--- config.mk ---
export PLATFORM = asap7
export DESIGN_NAME = rock_search_ctrl
export DESIGN_NICKNAME = d
export VERILOG_FILES = /design/src/rtl/rock_pkg.sv /design/src/rtl/rock_dwell_timer.sv /design/src/rtl/rock_search_ctrl.sv
export SDC_FILE = /design/constraint.sdc
export NUM_CORES = 1
export LEC_CHECK = 0
export BUFFER_PORTS_ARGS = -buffer_cell BUFx3_ASAP7_75t_R
export CAP_MARGIN = 10
export CELL_PAD_IN_SITES_DETAIL_PLACEMENT = 0
export CELL_PAD_IN_SITES_GLOBAL_PLACEMENT = 1
export CORE_ASPECT_RATIO = 1.2
export CORE_MARGIN = 0.75
export CORE_UTILIZATION = 45
export CORNER = TC
export DETAILED_ROUTE_END_ITERATION = 10
export HOLD_SLACK_MARGIN = 12.0
export PLACE_DENSITY = 0.83
export REMOVE_ABC_BUFFERS = 1
export SLEW_MARGIN = 20
export SYNTH_ARGS = -nofsm -noshare
export SYNTH_HDL_FRONTEND = slang
export SYNTH_SLANG_ARGS = --single-unit
--- constraint.sdc ---
# times in ps, capacitances in fF
create_clock -name clk -period 786 [get_ports clk]
set_input_delay 157.2 -clock clk [delete_from_list [all_inputs] [get_ports clk]]
set_output_delay 157.2 -clock clk [all_outputs]
set_load 10 [all_outputs]
--- src/rtl/rock_pkg.sv ---
// Shared types for the rocking search controller: FSM state codes, search axis and
// direction, and the score-width helper.
package rock_pkg;

    typedef enum logic [2:0] {
        ST_IDLE   = 3'd0,
        ST_SETTLE = 3'd1,
        ST_EVAL   = 3'd2,
        ST_HOLD   = 3'd3,
        ST_RAMP   = 3'd4
    } state_t;

    typedef enum logic {
        AXIS_AMP  = 1'b0,
        AXIS_FREQ = 1'b1
    } axis_t;

    typedef enum logic {
        DIR_UP   = 1'b0,
        DIR_DOWN = 1'b1
    } dir_t;

    // One extra bit so cry + heart-rate can never overflow.
    function automatic int score_width(input int cry_w, input int hr_w);
        return ((cry_w > hr_w) ? cry_w : hr_w) + 1;
    endfunction

    function automatic dir_t flip_dir(input dir_t d);
        return (d == DIR_UP) ? DIR_DOWN : DIR_UP;
    endfunction

    function automatic axis_t toggle_axis(input axis_t a);
        return (a == AXIS_AMP) ? AXIS_FREQ : AXIS_AMP;
    endfunction

endpackage

--- src/rtl/rock_dwell_timer.sv ---
// Free-running dwell counter 0..DWELL_CYC-1 with a terminal flag on the last count.
// Shared by the settle dwell and the ramp-down pacing.
module rock_dwell_timer #(
    parameter int DWELL_CYC = 1000
) (
    input  logic clk_i,
    input  logic rst_ni,
    input  logic restart_i,
    output logic term_o
);

    localparam int CNT_W = $clog2(DWELL_CYC);
    localparam logic [CNT_W-1:0] LAST = CNT_W'(DWELL_CYC - 1);

    logic [CNT_W-1:0] cnt_q, cnt_d;

    always_comb begin
        cnt_d = cnt_q + CNT_W'(1);
        if (restart_i || (cnt_q == LAST)) begin
            cnt_d = '0;
        end
    end

    always_ff @(posedge clk_i or negedge rst_ni) begin
        if (!rst_ni) begin
            cnt_q <= '0;
        end else begin
            cnt_q <= cnt_d;
        end
    end

    // Not gated by restart so the controller's next-state logic can use it without a loop.
    assign term_o = (cnt_q == LAST);

endmodule

--- src/rtl/rock_search_ctrl.sv ---
// Hill-climbing rocking controller: holds each amplitude/frequency setting for a dwell,
// scores cry + heart-rate, keeps or steps the setting, then holds and ramps down when calm.
module rock_search_ctrl
    import rock_pkg::*;
#(
    parameter int AMP_W     = 3,
    parameter int FREQ_W    = 3,
    parameter int CRY_W     = 8,
    parameter int HR_W      = 8,
    parameter int DWELL_CYC = 1000,
    parameter int CALM_THR  = 16,
    parameter int QUIET_N   = 8
) (
    input  logic              clk,
    input  logic              reset,
    input  logic              enable,
    input  logic [CRY_W-1:0]  cry_level,
    input  logic              cry_valid,
    input  logic [HR_W-1:0]   hr_level,
    input  logic              hr_valid,
    output logic [AMP_W-1:0]  amp,
    output logic [FREQ_W-1:0] freq,
    output logic              set_upd,
    output logic              calm,
    output logic [2:0]        state_o
);

    localparam int SCORE_W = score_width(CRY_W, HR_W);
    localparam int QW      = $clog2(QUIET_N + 1);

    localparam logic [AMP_W-1:0]  AMP_MAX  = '1;
    localparam logic [FREQ_W-1:0] FREQ_MAX = '1;
    localparam logic [CRY_W-1:0]  CALM_LVL = CRY_W'(CALM_THR);
    localparam logic [QW-1:0]     QUIET_LAST = QW'(QUIET_N - 1);

    state_t               state_q, state_d;
    axis_t                axis_q, axis_d;
    dir_t                 dir_q, dir_d;
    logic [AMP_W-1:0]     amp_q, amp_d;
    logic [FREQ_W-1:0]    freq_q, freq_d;
    logic [SCORE_W-1:0]   best_q, best_d;
    logic [CRY_W-1:0]     cry_lat_q, cry_lat_d;
    logic [HR_W-1:0]      hr_lat_q, hr_lat_d;
    logic                 got_q, got_d;
    logic [QW-1:0]        quiet_q, quiet_d;
    logic                 set_upd_q, set_upd_d;

    logic [SCORE_W-1:0]   score;
    logic                 cry_hi;
    logic                 term;
    logic                 restart;
    logic                 dwell_start;
    axis_t                step_axis;
    dir_t                 step_dir;
    logic                 step_sat;

    // Returns {saturated, new value}; a saturated step leaves the value untouched.
    function automatic logic [AMP_W:0] step_amp(input logic [AMP_W-1:0] v, input dir_t d);
        if (d == DIR_UP) begin
            if (v == AMP_MAX) return {1'b1, v};
            return {1'b0, v + AMP_W'(1)};
        end
        if (v <= AMP_W'(1)) return {1'b1, v};
        return {1'b0, v - AMP_W'(1)};
    endfunction

    function automatic logic [FREQ_W:0] step_freq(input logic [FREQ_W-1:0] v, input dir_t d);
        if (d == DIR_UP) begin
            if (v == FREQ_MAX) return {1'b1, v};
            return {1'b0, v + FREQ_W'(1)};
        end
        if (v <= FREQ_W'(1)) return {1'b1, v};
        return {1'b0, v - FREQ_W'(1)};
    endfunction

    assign score  = SCORE_W'(cry_lat_q) + SCORE_W'(hr_lat_q);
    assign cry_hi = cry_valid && (cry_level > CALM_LVL);

    rock_dwell_timer #(
        .DWELL_CYC (DWELL_CYC)
    ) u_dwell (
        .clk_i     (clk),
        .rst_ni    (reset),
        .restart_i (restart),
        .term_o    (term)
    );

    always_comb begin
        state_d   = state_q;
        axis_d    = axis_q;
        dir_d     = dir_q;
        amp_d     = amp_q;
        freq_d    = freq_q;
        best_d    = best_q;
        quiet_d   = quiet_q;
        step_axis = axis_q;
        step_dir  = dir_q;
        step_sat  = 1'b0;

        case (state_q)
            ST_IDLE: begin
                amp_d  = '0;
                freq_d = '0;
                if (enable && cry_hi) begin
                    amp_d   = AMP_W'(1);
                    freq_d  = FREQ_W'(1);
                    axis_d  = AXIS_AMP;
                    dir_d   = DIR_UP;
                    best_d  = '1;
                    state_d = ST_SETTLE;
                end
            end
            ST_SETTLE: begin
                if (!enable) begin
                    state_d = ST_RAMP;
                end else if (term) begin
                    // Without a fresh sample the dwell simply repeats.
                    state_d = got_q ? ST_EVAL : ST_SETTLE;
                end
            end
            ST_EVAL: begin
                if (!enable) begin
                    state_d = ST_RAMP;
                end else if (cry_lat_q <= CALM_LVL) begin
                    state_d = ST_HOLD;
                end else begin
                    state_d = ST_SETTLE;
                    if (score < best_q) begin
                        best_d = score;
                    end else begin
                        step_axis = toggle_axis(axis_q);
                        step_dir  = flip_dir(dir_q);
                    end
                    axis_d = step_axis;
                    dir_d  = step_dir;
                    if (step_axis == AXIS_AMP) begin
                        {step_sat, amp_d} = step_amp(amp_q, step_dir);
                    end else begin
                        {step_sat, freq_d} = step_freq(freq_q, step_dir);
                    end
                    if (step_sat) begin
                        dir_d = flip_dir(step_dir);
                    end
                end
            end
            ST_HOLD: begin
                if (!enable) begin
                    state_d = ST_RAMP;
                end else if (cry_hi) begin
                    best_d  = '1;
                    state_d = ST_SETTLE;
                end else if (cry_valid) begin
                    if (quiet_q == QUIET_LAST) begin
                        state_d = ST_RAMP;
                    end else begin
                        quiet_d = quiet_q + QW'(1);
                    end
                end
            end
            ST_RAMP: begin
                if (cry_hi) begin
                    amp_d   = (amp_q == '0) ? AMP_W'(1) : amp_q;
                    freq_d  = (freq_q == '0) ? FREQ_W'(1) : freq_q;
                    best_d  = '1;
                    state_d = ST_SETTLE;
                end else if ((amp_q == '0) && (freq_q == '0)) begin
                    state_d = ST_IDLE;
                end else if (term) begin
                    amp_d  = (amp_q == '0) ? '0 : amp_q - AMP_W'(1);
                    freq_d = (freq_q == '0) ? '0 : freq_q - FREQ_W'(1);
                end
            end
            default: begin
                state_d = ST_IDLE;
            end
        endcase

        if (state_d != ST_HOLD) begin
            quiet_d = '0;
        end
    end

    // Timer runs only while settling or ramping and restarts on every state change.
    assign restart = (state_d != state_q) ||
                     !((state_q == ST_SETTLE) || (state_q == ST_RAMP));
    assign dwell_start = (state_d == ST_SETTLE) && ((state_q != ST_SETTLE) || term);

    always_comb begin
        cry_lat_d = cry_valid ? cry_level : cry_lat_q;
        hr_lat_d  = hr_valid ? hr_level : hr_lat_q;
        // A strobe on the dwell-start cycle counts toward the new dwell.
        got_d     = (got_q && !dwell_start) || cry_valid || hr_valid;
        set_upd_d = (amp_d != amp_q) || (freq_d != freq_q);
    end

    always_ff @(posedge clk or negedge reset) begin
        if (!reset) begin
            state_q   <= ST_IDLE;
            axis_q    <= AXIS_AMP;
            dir_q     <= DIR_UP;
            amp_q     <= '0;
            freq_q    <= '0;
            best_q    <= '1;
            cry_lat_q <= '0;
            hr_lat_q  <= '0;
            got_q     <= 1'b0;
            quiet_q   <= '0;
            set_upd_q <= 1'b0;
        end else begin
            state_q   <= state_d;
            axis_q    <= axis_d;
            dir_q     <= dir_d;
            amp_q     <= amp_d;
            freq_q    <= freq_d;
            best_q    <= best_d;
            cry_lat_q <= cry_lat_d;
            hr_lat_q  <= hr_lat_d;
            got_q     <= got_d;
            quiet_q   <= quiet_d;
            set_upd_q <= set_upd_d;
        end
    end

    assign amp     = amp_q;
    assign freq    = freq_q;
    assign set_upd = set_upd_q;
    assign calm    = (state_q == ST_HOLD);
    assign state_o = state_q;

endmodule

Word-level counts from Yosys, hierarchy flattened --
Index checks and enable logic that the tools add are counted.
Storage, ports and cells: input bits 21, flip-flop bits (word level) 52, output and inout port bits 11, RAM bits 0, memory bits (read-only) 0, bits in latches 0, word-level logic and storage cells 183, memories kept 0
Operators by class: order comparisons 5, bitwise gates (word level) 0, muxes and demuxes 113, reductions and logical operators 25, shifts and indexed selects 0, equal/unequal tests 21, div/mod/pow operators 0, add/sub/neg operators 7, multipliers 0
Operators with widths (number):
- 3-bit 2-to-1 mux | 26
- 4-bit 2-to-1 mux | 18
- 1-bit 2-to-1 mux | 54
- 9-bit 2-to-1 mux | 6
- 9-bit case mux with 4 select lines | 1
- 3-bit case mux with 3 select lines | 2
- 3-bit case mux with 5 select lines | 1
- 10-bit by 1-bit adder with 10-bit output (second input constant) | 1
- 10-bit equality test (second input constant) | 1
- 10-bit 2-to-1 mux | 1
- 2-bit != test (second input constant) | 5
- 8-bit by 8-bit adder with 9-bit output | 1
- 3-bit equality test (second input constant) | 3
- 3-bit logical NOT | 3
- 9-bit < comparator | 1
- 3-bit != test | 3
- 8-bit by 5-bit > comparator with 1-bit output (second input constant) | 1
- 8-bit by 5-bit less-or-equal comparator with 1-bit output (second input constant) | 1
- 2-bit nonzero test | 4
- 1-bit logical OR | 7
- 3-bit by 1-bit adder with 3-bit output (second input constant) | 2
- 3-bit by 1-bit equality test with 1-bit output (second input constant) | 2
- 3-bit by 2-bit equality test with 1-bit output (second input constant) | 2
- 3-bit by 1-bit less-or-equal comparator with 1-bit output (second input constant) | 2
- 14 further kinds | 23

Depth between registers and ports, before layout --
word-level depth 26, depth in mapped cells 16, mapped depth without buffers 14

Hierarchy --
A second synthesis with hierarchy kept.
Second synthesis, totals: cell total of the unflattened synthesis 434, area total of the unflattened synthesis 56.789 µm²
Modules (own cells, without submodules):
- rock_search_ctrl | instances 1, area an instance 49.907 µm², cells an instance 390, sequential area each 15.921 µm²
- rock_dwell_timer | instances 1, area an instance 6.882 µm², cells an instance 44, sequential area each 3.791 µm²

Least setup slack after synthesis --
Ideal clock, no wire load.
path kind reg2reg, start point reg cry_lat_q[0], end point reg set_upd_q (netlist: set_upd), cell stages (with the launch flop) 17, buffers on the path 2, clock period less this slack 532.5 ps, library setup time 8.7 ps, data arrival time 523.8 ps, slack 253.5 ps, required time 777.3 ps, cells stage by stage DFFASRHQNx1 > NOR2x1 > FAx1 > OA21x2 > OAI22x1 > AOI22x1 > XNOR2x2 > AOI221x1 > AOI211x1 > BUFx6f > OR3x1 > BUFx6f > NAND3x2 > OA31x2 > AOI211x1 > AO221x1 > OR3x1
On the way: cells in the longest elaborated chain, start to end 18, elaborated cells between the ends (all ways) 33, classes of those cells add/sub: 1; order compare: 2; eq/ne: 2; mux: 27; reduce/logical: 1
RTL lines:
- from (decl) | RTL line rock_search_ctrl.sv:42 | logic [CRY_W-1:0] cry_lat_q, cry_lat_d;
- from (signal assigned) | RTL line rock_search_ctrl.sv:216 | cry_lat_q <= cry_lat_d;
- 8-bit by 8-bit adder with 9-bit output | RTL line rock_search_ctrl.sv:76 | assign score = SCORE_W'(cry_lat_q) + SCORE_W'(hr_lat_q);
- 9-bit < comparator | RTL line rock_search_ctrl.sv:128 | if (score < best_q) begin
- 1-bit 2-to-1 mux | RTL line rock_search_ctrl.sv:128
- 1-bit 2-to-1 mux | RTL line rock_search_ctrl.sv:124 | end else if (cry_lat_q <= CALM_LVL) begin
- 1-bit 2-to-1 mux | RTL line rock_search_ctrl.sv:122 | if (!enable) begin
- 1-bit 2-to-1 mux | RTL line rock_search_ctrl.sv:100 | case (state_q)
- 1-bit 2-to-1 mux | RTL line rock_search_ctrl.sv:59, rock_search_ctrl.sv:68
- 1-bit 2-to-1 mux | RTL line rock_search_ctrl.sv:136 | if (step_axis == AXIS_AMP) begin
- [... 3 more ...]
- 4-bit 2-to-1 mux (on tied branches) | RTL line rock_search_ctrl.sv:63, rock_search_ctrl.sv:72
- 3-bit 2-to-1 mux | RTL line rock_search_ctrl.sv:136
- 3-bit 2-to-1 mux | RTL line rock_search_ctrl.sv:124
- 3-bit 2-to-1 mux | RTL line rock_search_ctrl.sv:122
- 3-bit case mux with 3 select lines | RTL line rock_search_ctrl.sv:100
- 3-bit != test | RTL line rock_search_ctrl.sv:193 | set_upd_d = (amp_d != amp_q) || (freq_d != freq_q);
- 1-bit logical OR * | RTL line rock_search_ctrl.sv:193
- via set_upd_d | RTL line rock_search_ctrl.sv:46 | logic set_upd_q, set_upd_d;
- to (signal assigned) | RTL line rock_search_ctrl.sv:220 | set_upd_q <= set_upd_d;
- to (decl) | RTL line rock_search_ctrl.sv:46
The timed path passes the listed nets; every way through them passes the cells marked *. The select of a mux whose other input is x is not followed. A chain may end at the register's enable or synchronous reset.

Worst setup path after layout --
Same ends and word-level chain as after synthesis.

==> key figures <==
Power and ir drop
  – Sw Ratio: 0.4692
  – Leakage: 50.30 nW
  – Power share of the sequential group: 0.326
  – Peak supply drop: 2.127 mV
  – Power Dens Cells: 3679 nW/µm²
  – Combinational cell fraction of total power: 0.507
  – Sw power: 0.0001164 W
  – Cell Int Power: 0.0001316 W
  – Power share of the clock group: 0.167

Timing
  – Crit path time final: 624.3 ps
  – Slew Viols, Final: 0
  – RSZ-0062 raised after global routing: no
  – Post-layout worst setup margin: 161.7 ps
  – Worst Max-Slew Pin Slew: 172.5 ps
  – Max Fclk: 1.602 GHz
  – Total Neg Setup Slack: 0 ps
  – Hold Violations, Final: 0
  – Worst slew margin: 0.4608
  – Final worst-path cycle share: 0.7943
  – Final setup violation count: 0
  – Setup Skew: 4.544 ps

Detailed routing
  – DRC: 0
  – Antenna Nets Post-Route: 0
  – Vias: 4,396
  – M3 routed WL: 623 µm
  – Final wirelength: 1171 µm
  – Vias/cell: 7.090
  – WL M2: 467 µm
  – DR WL M4: 64 µm
  – Wirelength per Cell: 1.889 µm
  – Starting DRC count in detailed routing: 103
  – Number of iterations in the first detailed-routing pass: 3

Place
  – Port bufs: 31
  – DP Area: 66.63 µm²
  – Placer's final routability congestion estimate: 0.5373
  – Cells after DPL: 612
  – Setup WS pre-CTS: 172.5 ps
  – Detailed placement HPWL: 889.4 µm

Clock network
  – CTS max path bufs: 2
  – Clk Latency, worst-skew pair: 60 ps
  – Root Buffer: BUFx4
  – Sink Count: 52
  – # Post-CTS Setup Buffers: 0
  – Cts hold-fix bufs: 0
  – CTS Buf Count: 5
  – Reg clk slew, reported paths: 32 ps
  – Post-CTS sizing: 0
  – H-tree depth: 2
  – CTS tree: built

Synth
  – Most common flop cell mapped by yosys: DFFASRHQNx1
  – Syn avg cell area: 0.1322 µm²
  – Area leader, netlist: DFFASRHQNx1
  – Adder-Cell Fraction of Synth Area: 0.007556
  – Synth area leaders: DFFASRHQNx1, AO21x1, AND2x2
  – Asr flop ratio synth: 1.000
  – Combinational family with the most area after synthesis: compound AO/OA/AOI/OAI gates
  – Simple-Gate Fraction of Synth Area: 0.2628
  – Post-Synthesis Cell Area: 61.75 µm²
  – Synth unique cells: 42
  – Top-count cell post-synth: DFFASRHQNx1
  – Synth top area share: 0.3192
  – Total number of yosys warnings: 1
  – Sequential fraction of the synthesis area: 0.3192
  – Cells after Synth: 467
  – #FFs+latches synth: 52
  – XOR/XNOR share of the synthesized area: 0.05502
  – Post-synth top cells: DFFASRHQNx1, AO21x1, INVx1, AND2x2, OR3x1
  – Compound-Gate Fraction of Synth Area: 0.2831

Worst setup path
  – Crit-path max FO: 11
  – FF-to-FF Start: cry_lat_q[0]$_DFFE_PN0P_
  – Launch point of the worst path: cry_lat_q[0]$_DFFE_PN0P_
  – CP Launch Type: register
  – Required @ worst endpoint: 843 ps
  – Setup Crit Path Kind: register to register
  – Nature of the critical path endpoint: register
  – Worst EP arrival: 681 ps

Floorplan
  – Area of the core: 135.0 µm²
  – I/O Pins: 32
  – Initial core utilization: 0.4574
  – Site Rows: 47
  – Die Y: 14.33 µm
  – Die area: 174.8 µm²
  – Die width: 12.19 µm

Finish
  – Final instance area: 67.42 µm²
  – Nets@finish: 547
  – Final Non-Filler Cells: 620
  – Share of cells above drive strength 1: 0.2776
  – Synthesis-to-finish area growth: 9.186%
  – N_diodes: 0

Outcome
  – Status: finished clean

Flow run
  – Max Cap Violations: 0

Global route
  – Grt ovf: 0
  – GRT Overall Usage: 0.08149
  – First-pass GRT wire length: 1917 µm
  – Largest net degree at the start of global routing: 53
  – Vias in the first global route: 4,152

Min path
  – Hold Path Class: register to register
  – Worst Hold Launch: best_q[1]$_DFFE_PN1P_
[sequential cells by signal (all words and copies together) (netlist names)]
register       count
amp                3
axis_q             1
best_q             9
cry_lat_q          8
dir_q              1
freq               3
got_q              1
hr_lat_q           8
quiet_q            4
set_upd            1
state_o            3
u_dwell.cnt_q     10
[power by group through the flow]
stage | Clock, W | Combinational, W | Sequential, W
floorplan | 0 | 0.000105 | 0.0000802
global placement | 0 | 0.000125 | 0.0000824
detailed placement | 0 | 0.000125 | 0.0000825
CTS | 0.0000425 | 0.000125 | 0.0000806
global route | 0.0000443 | 0.000131 | 0.0000815
finish | 0.0000415 | 0.000126 | 0.0000807
[placed cells by master (no fill, tap or decap), types with 2 or more instances in the layout]
| master | n |
|---|---|
| AND2x2 | 30 |
| AND3x1 | 27 |
| AND4x1 | 18 |
| AO211x2 | 3 |
| AO21x1 | 48 |
| AO221x1 | 6 |
| AO31x2 | 3 |
| AO32x1 | 6 |
| AOI211x1 | 5 |
| AOI21x1 | 13 |
| AOI221x1 | 3 |
| AOI22x1 | 2 |
| BUFx3 | 31 |
| BUFx4 | 5 |
| DFFASRHQNx1 | 52 |
| INVx1 | 37 |
| MAJx2 | 2 |
| NAND2x1 | 23 |
| NOR2x1 | 26 |
| NOR3x1 | 2 |
| OA211x2 | 6 |
| OA21x2 | 24 |
| OA22x2 | 4 |
| OA31x2 | 2 |
| OAI21x1 | 12 |
| OAI22x1 | 5 |
| OR2x2 | 10 |
| OR3x1 | 28 |
| OR4x1 | 7 |
| OR5x1 | 3 |
| TIEHIx1 | 52 |
| XNOR2x1 | 2 |
| XNOR2x2 | 9 |
| XOR2x2 | 10 |
[metal layers]
layer | global-route usage | share of wire
M3 | 0.1765 | 0.53
M4 | 0.01299 | 0.055
M2 | 0.1885 | 0.40
M7 | 0 | 0
M5 | 0.01501 | 0.013
M6 | 0 | 0
[through the flow]
| stage | hold WS (ps) | total power (W) | util |
|---|---|---|---|
| final | 63.44 | 0.0002480 | 0.4994 |
| after global placement | 64.60 | 0.0002070 | 0.4936 |
| after global routing | 65.23 | 0.0002570 | 0.4994 |
| after detailed placement | 65.12 | 0.0002076 | 0.4936 |
| after CTS | 63.52 | 0.0002484 | 0.4994 |
| after floorplan | 60.96 | 0.0001850 | - |
[kinds of logic (layout without fill, tap and decap cells)]
logic type	after synthesis	after routing
and+or+nand+nor	176	176
AOI/OAI and AO/OA	146	146
buffers and inverters	68	76
DFF	52	52
xor gates and xnor gates	21	21
adders and majority gates	3	3
other	1	52
[critical path: stages (launching register included)]
cell	delay, ps
DFFASRHQNx1	82
NOR2x1	23
FAx1	32
OA21x2	30
OAI22x1	23
AOI22x1	30
XNOR2x2	41
AOI221x1	23
AOI211x1	70
OR3x1	81
NAND3x2	46
OA31x2	37
AOI211x1	32
AO221x1	38
OR3x1	29
[cell type report]
| cell class | instances | area (µm²) |
|---|---|---|
| timing repair buffer | 31 | 2.712 |
| fill | 738 | 67.58 |
| tie | 52 | 2.274 |
| clock inverter | 3 | 0.2770 |
| inverter | 37 | 1.618 |
| sequential | 52 | 19.71 |
| clock buffer | 5 | 0.5103 |
| multi-input combinational | 346 | 37.57 |
| tap | 94 | 2.741 |
[worst paths after layout]
path / to / slack, ps / cells past startpoint
min in group asynchronous: quiet_q[2]$_DFFE_PN0P_ / 117 / 1
max reg2reg: set_upd$_DFF_PN0_ / 162 / 14
max: set_upd$_DFF_PN0_ / 162 / 14
min reg2reg: best_q[1]$_DFFE_PN1P_ / 63 / 1
min: best_q[1]$_DFFE_PN1P_ / 63 / 1
max in group asynchronous: best_q[4]$_DFFE_PN1P_ / 584 / 1
Power figures use the tool's default switching activity.
